## config.mk

```make
export PLATFORM = asap7
export DESIGN_NAME = lcd_writer
export DESIGN_NICKNAME = d
export VERILOG_FILES = /design/src/rtl/lcd_pkg.sv /design/src/rtl/lcd_xfer.sv /design/src/rtl/lcd_writer.sv
export SDC_FILE = /design/constraint.sdc
export NUM_CORES = 1
export LEC_CHECK = 0
export BUFFER_PORTS_ARGS = -buffer_cell BUFx2_ASAP7_75t_R
export CORE_MARGIN = 1
export CORE_UTILIZATION = 55
export CORNER = TC
export CTS_CLUSTER_SIZE = 8
export DETAILED_ROUTE_END_ITERATION = 6
export PLACE_DENSITY_LB_ADDON = 0.08
export SLEW_MARGIN = 20
export SYNTH_ARGS = -nofsm -noshare
export SYNTH_HDL_FRONTEND = slang
export SYNTH_HIERARCHICAL = 1
export SYNTH_MINIMUM_KEEP_SIZE = 0
export SYNTH_SLANG_ARGS = --single-unit
```

## constraint.sdc

```tcl
# times in ps, capacitances in fF
create_clock -name clk -period 815 [get_ports clk]
set_input_delay 122.25 -clock clk [delete_from_list [all_inputs] [get_ports clk]]
set_output_delay 122.25 -clock clk [all_outputs]
set_load 1 [all_outputs]
```

## src/rtl/lcd_pkg.sv

```systemverilog
// Shared types, HD44780 command bytes and helpers for the LCD writer.
// Optional continuous refresh: define LCD_WRITER_REFRESH_EN.
package lcd_pkg;

   typedef enum logic [2:0] {
      S_PWR_WAIT,
      S_INIT,
      S_HOME1,
      S_LINE1,
      S_HOME2,
      S_LINE2,
      S_DONE
   } state_t;

   typedef enum logic [1:0] {
      X_IDLE,
      X_SETUP,
      X_EN,
      X_HOLD
   } xfer_t;

   localparam logic [7:0] FUNC_SET = 8'h38;
   localparam logic [7:0] DISP_ON  = 8'h0C;
   localparam logic [7:0] CLEAR    = 8'h01;
   localparam logic [7:0] ENTRY    = 8'h06;
   localparam logic [7:0] LINE1    = 8'h80;
   localparam logic [7:0] LINE2    = 8'hC0;
   localparam int         LINE_LEN = 16;

   function automatic logic [7:0] printable(input logic [7:0] c);
      return (c < 8'h20 || c > 8'h7E) ? 8'h20 : c;
   endfunction

   function automatic logic [7:0] init_cmd(input logic [1:0] step);
      logic [7:0] c;
      unique case (step)
         2'd0:    c = FUNC_SET;
         2'd1:    c = DISP_ON;
         2'd2:    c = CLEAR;
         default: c = ENTRY;
      endcase
      return c;
   endfunction

endpackage

```

## src/rtl/lcd_xfer.sv

```systemverilog
// Single-byte HD44780 write engine: setup, enable strobe, settle wait.
// Optional continuous refresh (in top): define LCD_WRITER_REFRESH_EN.
module lcd_xfer
   import lcd_pkg::*;
#(
   parameter int T_EN  = 16,
   parameter int T_CMD = 2000,
   parameter int T_CLR = 82000
) (
   input  logic       clk,
   input  logic       rst_n,
   input  logic       req,
   input  logic [7:0] data,
   input  logic       rs,
   input  logic       long_wait,
   output logic [7:0] lcd_data,
   output logic       lcd_rs,
   output logic       lcd_en,
   output logic       ack
);

   localparam logic [31:0] EN_LAST  = 32'(T_EN - 1);
   localparam logic [31:0] CMD_LAST = 32'(T_CMD - 1);
   localparam logic [31:0] CLR_LAST = 32'(T_CLR - 1);

   xfer_t       phase, phase_n;
   logic [31:0] cnt, cnt_n;
   logic [7:0]  data_q;
   logic        rs_q;
   logic        long_q;
   logic        first;

   // The idle cycle that sees req is setup cycle 1; the byte passes through.
   assign first = (phase == X_IDLE) && req;

   always_ff @(posedge clk or negedge rst_n) begin
      if (!rst_n) begin
         phase  <= X_IDLE;
         cnt    <= '0;
         data_q <= '0;
         rs_q   <= 1'b0;
         long_q <= 1'b0;
      end else begin
         phase <= phase_n;
         cnt   <= cnt_n;
         if (first) begin
            data_q <= data;
            rs_q   <= rs;
            long_q <= long_wait;
         end
      end
   end

   always_comb begin
      phase_n = phase;
      cnt_n   = cnt;
      ack     = 1'b0;
      unique case (phase)
         X_IDLE: begin
            if (req) begin
               phase_n = X_SETUP;
               cnt_n   = '0;
            end
         end
         X_SETUP: phase_n = X_EN;
         X_EN: begin
            if (cnt == EN_LAST) begin
               phase_n = X_HOLD;
               cnt_n   = '0;
            end else begin
               cnt_n = cnt + 32'd1;
            end
         end
         X_HOLD: begin
            if (cnt == (long_q ? CLR_LAST : CMD_LAST)) begin
               phase_n = X_IDLE;
               cnt_n   = '0;
               ack     = 1'b1;
            end else begin
               cnt_n = cnt + 32'd1;
            end
         end
         default: phase_n = X_IDLE;
      endcase
   end

   assign lcd_data = first ? data : data_q;
   assign lcd_rs   = first ? rs : rs_q;
   assign lcd_en   = (phase == X_EN);

endmodule

```

## src/rtl/lcd_writer.sv

```systemverilog
// Screen sequencer: power-on wait, init, then two 16-char lines from a ROM.
// Define LCD_WRITER_REFRESH_EN to rewrite the screen continuously.
module lcd_writer
   import lcd_pkg::*;
#(
   parameter int T_PWR = 1000000,
   parameter int T_EN  = 16,
   parameter int T_CMD = 2000,
   parameter int T_CLR = 82000
) (
   input  logic        clk,
   input  logic        rst_n,
   input  logic        start,
   output logic [5:0]  rom_addr,
   input  logic [31:0] rom_data,
   output logic [7:0]  lcd_data,
   output logic        lcd_rs,
   output logic        lcd_rw,
   output logic        lcd_en,
   output logic        lcd_on,
   output logic        lcd_blon,
   output logic        busy,
   output logic        done
);

   localparam logic [31:0] PWR_LAST = 32'(T_PWR - 1);
   localparam logic [5:0]  L1_LAST  = 6'(LINE_LEN - 1);
   localparam logic [5:0]  L2_LAST  = 6'(2 * LINE_LEN - 1);

   state_t      state, state_n;
   logic [31:0] pwr_cnt, pwr_n;
   logic [1:0]  step, step_n;
   logic [5:0]  idx, idx_n;
   logic        done_q;
   logic        req;
   logic        ack;
   logic        rs;
   logic [7:0]  cmd;
   logic        long_wait;
   logic        unused_hi;

   assign unused_hi = ^rom_data[31:8];

   always_ff @(posedge clk or negedge rst_n) begin
      if (!rst_n) begin
         state   <= S_PWR_WAIT;
         pwr_cnt <= '0;
         step    <= '0;
         idx     <= '0;
         done_q  <= 1'b0;
      end else begin
         state   <= state_n;
         pwr_cnt <= pwr_n;
         step    <= step_n;
         idx     <= idx_n;
         done_q  <= (state_n == S_DONE) && (state != S_DONE);
      end
   end

   always_comb begin
      state_n = state;
      pwr_n   = pwr_cnt;
      step_n  = step;
      idx_n   = idx;
      req     = 1'b0;
      rs      = 1'b0;
      cmd     = 8'h00;
      unique case (state)
         S_PWR_WAIT: begin
            if (pwr_cnt == PWR_LAST) begin
               state_n = S_INIT;
               pwr_n   = '0;
               step_n  = '0;
            end else begin
               pwr_n = pwr_cnt + 32'd1;
            end
         end
         S_INIT: begin
            req = 1'b1;
            cmd = init_cmd(step);
            if (ack) begin
               if (step == 2'd3) begin
                  state_n = S_HOME1;
                  idx_n   = '0;
               end else begin
                  step_n = step + 2'd1;
               end
            end
         end
         S_HOME1: begin
            req = 1'b1;
            cmd = LINE1;
            if (ack) state_n = S_LINE1;
         end
         S_LINE1: begin
            req = 1'b1;
            rs  = 1'b1;
            cmd = printable(rom_data[7:0]);
            if (ack) begin
               idx_n = idx + 6'd1;
               if (idx == L1_LAST) state_n = S_HOME2;
            end
         end
         S_HOME2: begin
            req = 1'b1;
            cmd = LINE2;
            if (ack) state_n = S_LINE2;
         end
         S_LINE2: begin
            req = 1'b1;
            rs  = 1'b1;
            cmd = printable(rom_data[7:0]);
            if (ack) begin
               if (idx == L2_LAST) state_n = S_DONE;
               else                idx_n   = idx + 6'd1;
            end
         end
         S_DONE: begin
`ifdef LCD_WRITER_REFRESH_EN
            state_n = S_HOME1;
            idx_n   = '0;
`else
            if (start) begin
               state_n = S_HOME1;
               idx_n   = '0;
            end
`endif
         end
         default: state_n = S_PWR_WAIT;
      endcase
   end

   assign long_wait = (state == S_INIT) && (cmd == CLEAR);

   lcd_xfer #(
      .T_EN (T_EN),
      .T_CMD(T_CMD),
      .T_CLR(T_CLR)
   ) u_xfer (
      .clk      (clk),
      .rst_n    (rst_n),
      .req      (req),
      .data     (cmd),
      .rs       (rs),
      .long_wait(long_wait),
      .lcd_data (lcd_data),
      .lcd_rs   (lcd_rs),
      .lcd_en   (lcd_en),
      .ack      (ack)
   );

   assign rom_addr = idx;
   assign done     = done_q;
   assign lcd_rw   = 1'b0;
   assign lcd_on   = rst_n;
   assign lcd_blon = rst_n;

`ifdef LCD_WRITER_REFRESH_EN
   assign busy = 1'b1;
`else
   assign busy = (state != S_DONE);
`endif

endmodule
```

; ---- Word-level counts from Yosys, hierarchy flattened
; Index checks and enable logic that the tools add are counted.
[op_classes]
n_addsub = 4
n_mul = 0
div = 0
order_cmp = 2
n_eq_ne = 31
shift = 0
mux = 41
bitwise_logic = 0
reduce_logical = 16
[op_table]
columns = op, count
row1 = two-way mux 32 bit, 4
row2 = case mux 32 bit (3 select lines), 1
row3 = "adder 32 x 1 -> 32 bit, second input constant", 2
row4 = two-way mux 6 bit, 6
row5 = "equality test 32 x 20 -> 1 bit, second input constant", 1
row6 = equality test 32 bit, 1
row7 = "equality test 32 x 4 -> 1 bit, second input constant", 1
row8 = case mux 8 bit (4 select lines), 1
row9 = two-way mux 3 bit, 10
row10 = case mux 6 bit (4 select lines), 1
row11 = case mux 3 bit (7 select lines), 1
row12 = case mux 6 bit (3 select lines), 1
row13 = two-way mux 17 bit, 1
row14 = two-way mux 8 bit, 2
row15 = "inequality test 2 bit, second input constant", 8
row16 = "equality test 3 bit, second input constant", 4
row17 = two-way mux 2 bit, 6
row18 = "equality test 2 bit, second input constant", 4
row19 = "equality test 8 x 1 -> 1 bit, second input constant", 1
row20 = "greater-than comparator 8 x 7 -> 1 bit, second input constant", 1
row21 = "< comparator 8 x 6 -> 1 bit, second input constant", 1
row22 = case mux 2 bit (4 select lines), 1
row23 = AND reduction 7 bit, 1
row24 = "adder 6 x 1 -> 6 bit, second input constant", 1
row25 = 22 further kinds, 33
[word_totals]
ff_bits = 88
latch_bits = 0
ramBits = 0
romBits = 0
input_bits = 35
output_inout_bits = 21
mem_count = 0

; ---- Logic depth before layout (Yosys ltp)
; Gate-level depths: netlist of the first run.
[logic_depth]
ltp_word = 8
depth_mapped = 10
mapped_depth_nobuf = 8

; ---- Hierarchy
; Netlist of the first run, hierarchy kept.
[by_module_without_submodules]
columns = module, instances, cells_per_inst, area_per_inst_um2, seq_area_each_um2
row1 = lcd_writer, 1, 251, 37.733, 16.680
row2 = lcd_xfer, 1, 210, 32.718, 16.680

; ---- Worst setup path after synthesis of the first run
; No wires, ideal clock.
[synth_path]
path_type = reg-to-output
startpoint = register state[2]
endpoint = output lcd_data[0]
arrival_time_ps = 283.2
path_slack_ps = 409.5
stages_incl_launch_ff = 9
cell_sequence = DFFASRHQNx1 -> BUFx2 -> NAND3x1 -> OA21x2 -> INVx1 -> OR3x1 -> BUFx2 -> BUFx2 -> OA21x2
[synth_between]
elab_chain_cells = 5
elab_cells_between_ends = 11
[synth_lines]
columns = item, line
row1 = "start, declared", lcd_writer.sv:30  ; state_t state, state_n;
row2 = "start signal, assigned", lcd_writer.sv:52  ; state <= state_n;
row3 = equality test 3 x 1 -> 1 bit (tied with other cells), lcd_writer.sv:68  ; unique case (state)
row4 = OR reduction 5 bit (no line) (*), --
row5 = two-way mux 1 bit (*), lcd_writer.sv:68
row6 = via req, lcd_writer.sv:35  ; logic req;
row7 = logical AND 1 bit (*), lcd_xfer.sv:34  ; assign first = (phase == X_IDLE) && req;
row8 = two-way mux 8 bit (*), --
row9 = "end, declared", lcd_writer.sv:16  ; output logic [7:0] lcd_data,
; The timed path passes the listed nets; every way through them passes the cells marked *.

; ---- Final worst setup path of the first run
[layout_path]
startpoint = register state[1]
endpoint = output lcd_data[4]
; The elaborated chain is that of the path after synthesis.

==> results of run 1 <==
## Yosys cell counts (2+ instances only)
cell type and n:
OR4x1 20, XNOR2x2 8, TIEHIx1 2, INVx1 30, AND4x1 14, AO32x1 6, AND2x2 22, XOR2x2 27
OAI21x1 17, AOI21x1 6, OAI22x1 6, OR3x1 39, AO21x1 15, AND3x1 30, OA211x2 9, OA21x2 12
NAND2x1 31, BUFx2 18, OR2x4 2, OR5x1 9, OR2x2 10, NAND3x1 2, NOR2x1 19, NOR3x1 2
AO22x1 2, AND5x1 4, DFFASRHQNx1 88
## stage by stage
step | worst slack, ps | area [µm²] | cells | hold WS [ps]
finish | 225.9 | 79.18 | 656 | 58.49
global placement | 304.0 | 77.35 | 640 | 59.01
detailed placement | 303.3 | 77.35 | 640 | 59.70
floorplan | 409.5 | 74.21 | 547 | 57.44
global route | 210.4 | 79.18 | 656 | 58.83
CTS | 226.1 | 79.18 | 656 | 58.60
## metal layers
| layer | up-vias | global-route usage, % |
|---|---|---|
| M1 | 1757 | - |
| M3 | 243 | 18.06 |
| M2 | 2685 | 19.58 |
| M5 | 0 | 2.876 |
| M4 | 40 | 1.768 |
| M7 | - | 0 |
| M6 | 0 | 0 |
## registers in the layout, indices dropped and copies added, names as in the netlist, 2 cells and up
signal	flops
pwr_cnt	32
u_xfer/cnt	32
u_xfer/data_q	8
rom_addr	6
state	3
step	2
u_xfer/phase	2
## final timing paths
path | to | slack (ps) | depth (start not counted)
worst max-delay path | lcd_data[4] | 226 | 7
worst min-delay path | rom_addr[3]$_DFFE_PN0P_ | 58 | 1
worst max register to register | u_xfer/cnt[31]$_DFFE_PN0P_ | 375 | 8
worst min register to register | rom_addr[3]$_DFFE_PN0P_ | 58 | 1
max in group asynchronous | rom_addr[0]$_DFFE_PN0P_ | 619 | 2
min in group asynchronous | u_xfer/cnt[28]$_DFFE_PN0P_ | 62 | 1
## area by class of cell
type | count | area, µm²
clock buffers | 13 | 1.575
clock inverters | 3 | 0.2624
fillers | 671 | 45.75
inverters | 30 | 1.312
multi-input cells | 320 | 34.10
flip-flops and latches | 88 | 33.36
well taps | 82 | 2.391
tie cells | 89 | 3.893
repair buffers | 31 | 2.289
## cell families (layout without fill, tap and decap cells)
kind of cell	after synthesis	after routing
AOI/OAI and AO/OA	78	78
xor gates and xnor gates	35	35
buffers and inverters	50	77
DFF	88	88
other	3	89
and+or+nand+nor	207	207
## report_power, final
| part | internal, mW | switching [mW] | total, mW |
|---|---|---|---|
| combinational | 0.00116 | 0.00617 | 0.00737 |
| clock | 0.0372 | 0.0438 | 0.0810 |
| sequential | 0.0722 | 0 | 0.0722 |
==> out/metrics.cfg, run 1 <==
[outcome]
status=finished clean

[logic_synthesis]
synthSimpleGateAreaFrac_pct=27.52
async_flop_share_pct=100.0
ys_seq_area_share_pct=47.35
synth-compound-area-share_pct=12.91
synth-adder-area-share_pct=0
syn-cell-area_um2=70.45
ys_types=38
synth-seq-cells=88
synth_top_area_share_pct=47.35
synth_area_leaders=DFFASRHQNx1 47%, XOR2x2 6.1%, OR3x1 4.8%, NAND2x1 3.8%, AND3x1 3.7%
synth.avg_cell_area_um2=0.1528
yosysWarnings=33
yosysTopAreaCell=DFFASRHQNx1
synth_comb_area_leader=simple AND/OR/NAND/NOR gates
synthFlopType=DFFASRHQNx1
synth-xor-area-share_pct=7.968
netlist_instances=461

[grt]
grt_first_pass_wirelength_um=2002
grt_max_degree=61
overflow=0
grt_pass1_vias=4337
grt_usage_pct=8.616

[worst_hold_path]
hp-class=flip-flop to flip-flop
hold_start=rom_addr[3]$_DFFE_PN0P_

[cells_and_area]
layout.nets=604
final_layout_size_suffix_gt1_share_pct=25.09
area.growth.synth_to_final_pct=12.40
antennaDiodeCount=0
post-route-util_pct=63.38
final_cell_mix=88 x DFFASRHQNx1, 88 x TIEHIx1, 39 x OR3x1

[place]
portBuffers=30
routabilityCongestion=0.5393
dpl.hpwl_um=865.2

[power_and_ir_drop]
p_total_mw=0.1606
p_leak_nw=61.46
irDropWorstVdd_uv=1603
power_density_nw_per_um2=2028

[sta]
max_freq_mhz=1698
fin_crit_sh_pct=72.28
tightest_slew_ps=225.0
layout_min_cycle_time_ps=589.1
slew_viol_final=0
finalSetupViolCount=0
setup_tns_ps=0
hold_violations=0
grt_setup_unrepaired=no
fin_worst_skew_ps=4.382
slew-limit-headroom_pct=29.70

[critical_path]
cpPeakStageDelay_ps=106
path_common_cell=OA21x2
start_kind=flip-flop
crit_family=simple AND/OR/NAND/NOR gates
path_cells=NAND3x1 -> OA21x2 -> INVx1 -> OR3x1 -> NAND2x1 -> OA21x2 -> BUFx2
crit_required_ps=693
crit_arrival_ps=467
r2r-start=state[1]$_DFF_PN0_
startpoint=state[1]$_DFF_PN0_
worst-setup-path-type=flip-flop to output port
crit_slowest_cell=OR3x1
critPathBufInv=2
cp-end-kind=output port
worst-path-max-fanout=28

[cts]
cts_resized=0
cts_inserted_buffers=9
cts.clk_slew.worst_paths_ps=26
htreeDepth=3
cts-root-buf=BUFx4
clock_path_buffers=2
cts_tree=done
ctsHoldBuffers=0
insertion_delay_ps=65
cts.sink_count=88
postCtsSetupRepairBufs=0

[route]
wl_m2_um=451
maxUsedRoutingLayer=M5
post-route-drc-count=0
vias=4725
wirelength_um=1210
wl_per_cell_um=1.845
initialDrtViolationCount=147
ant_nets=0
firstDrtPassIters=4
wl_m3_um=645
via_per_inst=7.203
wl_m4_um=78

[job]
maxCapViolCount=0

[floorplanning]
initial_core_util_pct=56.39
rows=41
core_area_um2=124.9
ios=56
die_area_um2=177.3
die_h_um=13.32
die_w_um=13.32

(Power assumes the default switching activity.)
==> inputs of run 2 (changes only) <==
--- a/config.mk
+++ b/config.mk
@@ -7,7 +7,7 @@
 export LEC_CHECK = 0
 export BUFFER_PORTS_ARGS = -buffer_cell BUFx2_ASAP7_75t_R
 export CORE_MARGIN = 1
-export CORE_UTILIZATION = 55
+export CORE_UTILIZATION = 54
 export CORNER = TC
 export CTS_CLUSTER_SIZE = 8
 export DETAILED_ROUTE_END_ITERATION = 6
==> constraint.sdc (replaced) <==
# times in ps, capacitances in fF
create_clock -name clk -period 540 [get_ports clk]
set_input_delay 81 -clock clk [delete_from_list [all_inputs] [get_ports clk]]
set_output_delay 81 -clock clk [all_outputs]
set_load 1 [all_outputs]
==> out/metrics.cfg, run 2 (same netlist as run 1, synthesis figures left out) <==
[place]
routabilityCongestion=0.5353
dpl.hpwl_um=854.2
portBuffers=30

[sta]
fin_crit_sh_pct=92.34
grt_setup_unrepaired=no
setup_tns_ps=0
fin_worst_skew_ps=4.779
max_freq_mhz=2005
finalSetupViolCount=0
layout_min_cycle_time_ps=498.6
hold_violations=0
tightest_slew_ps=217.5
slew-limit-headroom_pct=32.04
slew_viol_final=0

[cells_and_area]
final_cell_mix=88 x DFFASRHQNx1, 88 x TIEHIx1, 39 x OR3x1
area.growth.synth_to_final_pct=12.73
reg.largest.list=pwr_cnt x32, u_xfer/cnt x32, u_xfer/data_q x8
post-route-util_pct=61.46
antennaDiodeCount=0
final_layout_size_suffix_gt1_share_pct=25.22
layout.nets=605

[critical_path]
worst-path-max-fanout=14
crit_required_ps=459
worst-setup-path-type=flip-flop to output port
crit_arrival_ps=418
cp-end-kind=output port
start_kind=flip-flop

[worst_hold_path]
hp-class=input port to async pin

[route]
wl_per_cell_um=1.791
ant_nets=0
vias=4676
initialDrtViolationCount=77
firstDrtPassIters=3
post-route-drc-count=0
wl_m2_um=462
wirelength_um=1180
via_per_inst=7.096
wl_m3_um=612
wl_m4_um=67

[floorplanning]
core_area_um2=129.2
die_h_um=13.42
die_w_um=13.42
die_area_um2=180.2
rows=42
initial_core_util_pct=54.53
ios=56

[grt]
grt_first_pass_wirelength_um=1981
grt_pass1_vias=4351
grt_max_degree=56
overflow=0
grt_usage_pct=8.351

[cts]
insertion_delay_ps=66
cts_tree=done
clock_path_buffers=2
cts_inserted_buffers=9
cts_resized=0
htreeDepth=3
ctsHoldBuffers=0
postCtsSetupRepairBufs=0
cts-root-buf=BUFx4
cts.clk_slew.worst_paths_ps=27
cts.sink_count=88

[power_and_ir_drop]
p_total_mw=0.2471
power_density_nw_per_um2=3111
irDropWorstVdd_uv=1336
p_leak_nw=61.85

[outcome]
status=finished clean

[job]
maxCapViolCount=0

## run 2: changes by cell type in the layout (fill, tap and decap cells not counted), sizes merged
cell,change
INV,+1
## run 2: metrics by stage
step	cell area, µm²	hold WS [ps]	std cells	worst slack [ps]
floorplan	74.21	57.44	547	137.4
global placement	77.49	59.27	643	116.8
detailed placement	77.49	61.13	643	113.5
CTS	79.42	23.38	659	37.43
global route	79.42	22.23	659	21.62
finish	79.42	22.70	659	41.36
## run 2: area by class of cell
class | count | area [µm²]
inverters | 30 | 1.312
fillers | 703 | 49.79
flip-flops and latches | 88 | 33.36
multi-input cells | 320 | 34.10
repair buffers | 32 | 2.377
well taps | 84 | 2.449
clock inverters | 4 | 0.3937
clock buffers | 12 | 1.531
tie cells | 89 | 3.893
## run 2: routing by layer
layer | part of all wire [%] | global-route usage [%]
M5 | 3.2 | 3.341
M6 | 0 | 0
M4 | 5.7 | 1.531
M3 | 52 | 17.23
M2 | 39 | 18.86
M7 | 0 | 0
## run 2: path summary, 6_finish.rpt
path                                               from  cells past startpoint                    endpoint  slack [ps]
worst max-delay path                 state[1]$_DFF_PN0_                      6                 lcd_data[7]          41
worst min-delay path                              rst_n                      1   u_xfer/cnt[3]$_DFFE_PN0P_          23
worst max register to register       state[1]$_DFF_PN0_                      8  u_xfer/cnt[31]$_DFFE_PN0P_         108
worst min register to register  rom_addr[3]$_DFFE_PN0P_                      1     rom_addr[3]$_DFFE_PN0P_          59
max in group asynchronous                         rst_n                      2   u_xfer/cnt[9]$_DFFE_PN0P_         366
min in group clk                                  start                      3          state[2]$_DFF_PN0_          46
## run 2: critical path, cell delays in order, from the launching register on
cell and delay, ps:
DFFASRHQNx1 97, NAND3x1 54, OA21x2 40, AND3x1 81
NOR2x1 24, AO21x1 30, BUFx2 22
## run 2: power by group
group | internal (mW) | switching (mW)
Sequential | 0.109 | 0
Combinational | 0.00175 | 0.00928
Clock | 0.0575 | 0.0695
==> inputs of run 3 (changes only) <==
--- a/config.mk
+++ b/config.mk
@@ -11,7 +11,7 @@
 export CORNER = TC
 export CTS_CLUSTER_SIZE = 8
 export DETAILED_ROUTE_END_ITERATION = 6
-export PLACE_DENSITY_LB_ADDON = 0.08
+export PLACE_DENSITY = 0.79
 export SLEW_MARGIN = 20
 export SYNTH_ARGS = -nofsm -noshare
 export SYNTH_HDL_FRONTEND = slang
==> constraint.sdc (replaced) <==
# times in ps, capacitances in fF
create_clock -name clk -period 540 [get_ports clk]
set_input_delay 81 -clock clk [delete_from_list [all_inputs] [get_ports clk]]
set_output_delay 81 -clock clk [all_outputs]
set_load 5 [all_outputs]
==> out/metrics.cfg, run 3 (same netlist as run 1, synthesis figures left out) <==
[sta]
fin_crit_sh_pct=94.16
slew_viol_final=0
fin_worst_skew_ps=5.122
tightest_slew_ps=145.9
setup_tns_ps=0
hold_violations=0
grt_setup_unrepaired=no
slew-limit-headroom_pct=54.42
hold_ws_ps=28.86
finalSetupViolCount=0
layout_min_cycle_time_ps=508.5
max_freq_mhz=1967

[place]
portBuffers=30
routabilityCongestion=0.5527
dp_cells=643
dpl.hpwl_um=873.5

[critical_path]
r2r_end=u_xfer/cnt[31]$_DFFE_PN0P_
crit_family=simple AND/OR/NAND/NOR gates
worst-setup-path-type=flip-flop to output port
cp-end-kind=output port
start_kind=flip-flop
crit_arrival_ps=427
crit_required_ps=459
r2r_setup_slack_ps=106
path_cells=NAND3x1 -> OA21x2 -> AND3x1 -> NOR2x1 -> AO21x1 -> BUFx2
worst-path-max-fanout=14
crit_slowest_cell=DFFASRHQNx1
cpPeakStageDelay_ps=98
r2r-start=state[1]$_DFF_PN0_
rr_worst_depth=8
critPathBufInv=1

[cells_and_area]
final_cell_mix=88 x DFFASRHQNx1, 88 x TIEHIx1, 39 x OR3x1
layout.nets=605
layout.cells.non_filler=659
reg.largest.list=pwr_cnt x32, u_xfer/cnt x32, u_xfer/data_q x8
ff_latch_area_um2=33.36
area.growth.synth_to_final_pct=12.44
n_fill_cell=649
antennaDiodeCount=0
multi_input_area_um2=34.10
final_layout_size_suffix_gt1_share_pct=25.22

[cts]
ctsHoldBuffers=0
insertion_delay_ps=65
cts-root-buf=BUFx4
cts_resized=0
cts_inserted_buffers=9
cts.clk_slew.worst_paths_ps=27
postCtsSetupRepairBufs=0
cts.sink_count=88
clock_path_buffers=2
htreeDepth=3
cts_tree=done

[power_and_ir_drop]
p_leak_nw=61.46
irDropWorstVdd_uv=1120
power_density_nw_per_um2=3000

[route]
wirelength_um=1195
wl_m3_um=637
firstDrtPassIters=3
vias=4737
via_per_inst=7.188
wl_per_cell_um=1.813
wl_m4_um=88
wl_m2_um=429
ant_nets=0
post-route-drc-count=0
initialDrtViolationCount=81
maxUsedRoutingLayer=M5

[grt]
grt_usage_pct=8.440
overflow=0
grt_first_pass_wirelength_um=2005
grt_pass1_vias=4492
grt_max_degree=49

[outcome]
status=finished clean

[floorplanning]
die_w_um=13.42
die_area_um2=180.2
core_area_um2=129.2
rows=42
initial_core_util_pct=54.53
die_h_um=13.42
ios=56

[worst_hold_path]
hp-class=input port to async pin

[job]
maxCapViolCount=0

==> run 3: final cells by class <==
type / count / area share (%)
timing repair buffer: 32 / 3.000
tap: 84 / 3.092
multi-input combinational: 320 / 43.05
tie: 89 / 4.914
sequential: 88 / 42.11
clock inverter: 1 / 0.1288
inverter: 30 / 1.657
clock buffer: 15 / 2.043
==> run 3: worst max path at each step <==
stage / startpoint / end / slack, ps / depth (start not counted)
2_1_floorplan: u_xfer/cnt[0]$_DFFE_PN0P_ / rom_addr[1]$_DFFE_PN0P_ / 137 / 9
3_3_place_gp: state[1]$_DFF_PN0_ / lcd_data[1] / 109 / 6
3_5_place_dp: state[1]$_DFF_PN0_ / lcd_data[2] / 107 / 7
4_1_cts: state[1]$_DFF_PN0_ / lcd_data[2] / 32 / 7
5_1_grt: state[1]$_DFF_PN0_ / lcd_data[6] / 16 / 6
6_report: state[1]$_DFF_PN0_ / lcd_data[6] / 32 / 6
==> run 3: metal layers <==
metal	global-route usage, %	vias to the layer above
M1	-	1759
M2	18.49	2677
M3	17.92	263
M4	1.664	38
M5	3.248	0
M6	0	0
M7	0	-
==> run 3: report_power, final <==
part | switching, mW | internal (mW)
sequential | 0 | 0.109
combinational | 0.00993 | 0.00176
clock | 0.0630 | 0.0538
==> run 3: metrics by stage <==
| step | utilization, % | worst slack, ps | instance area, µm² | total power [mW] |
|---|---|---|---|---|
| 3_5_place_dp | 59.98 | 106.8 | 77.49 | 0.1243 |
| 6_report | 61.31 | 31.55 | 79.21 | 0.2377 |
| 5_1_grt | 61.31 | 16.23 | 79.21 | 0.2462 |
| 4_1_cts | 61.31 | 31.56 | 79.21 | 0.2391 |
| 2_1_floorplan | - | 137.4 | 74.21 | 0.1188 |
| 3_3_place_gp | 59.98 | 109.3 | 77.49 | 0.1242 |
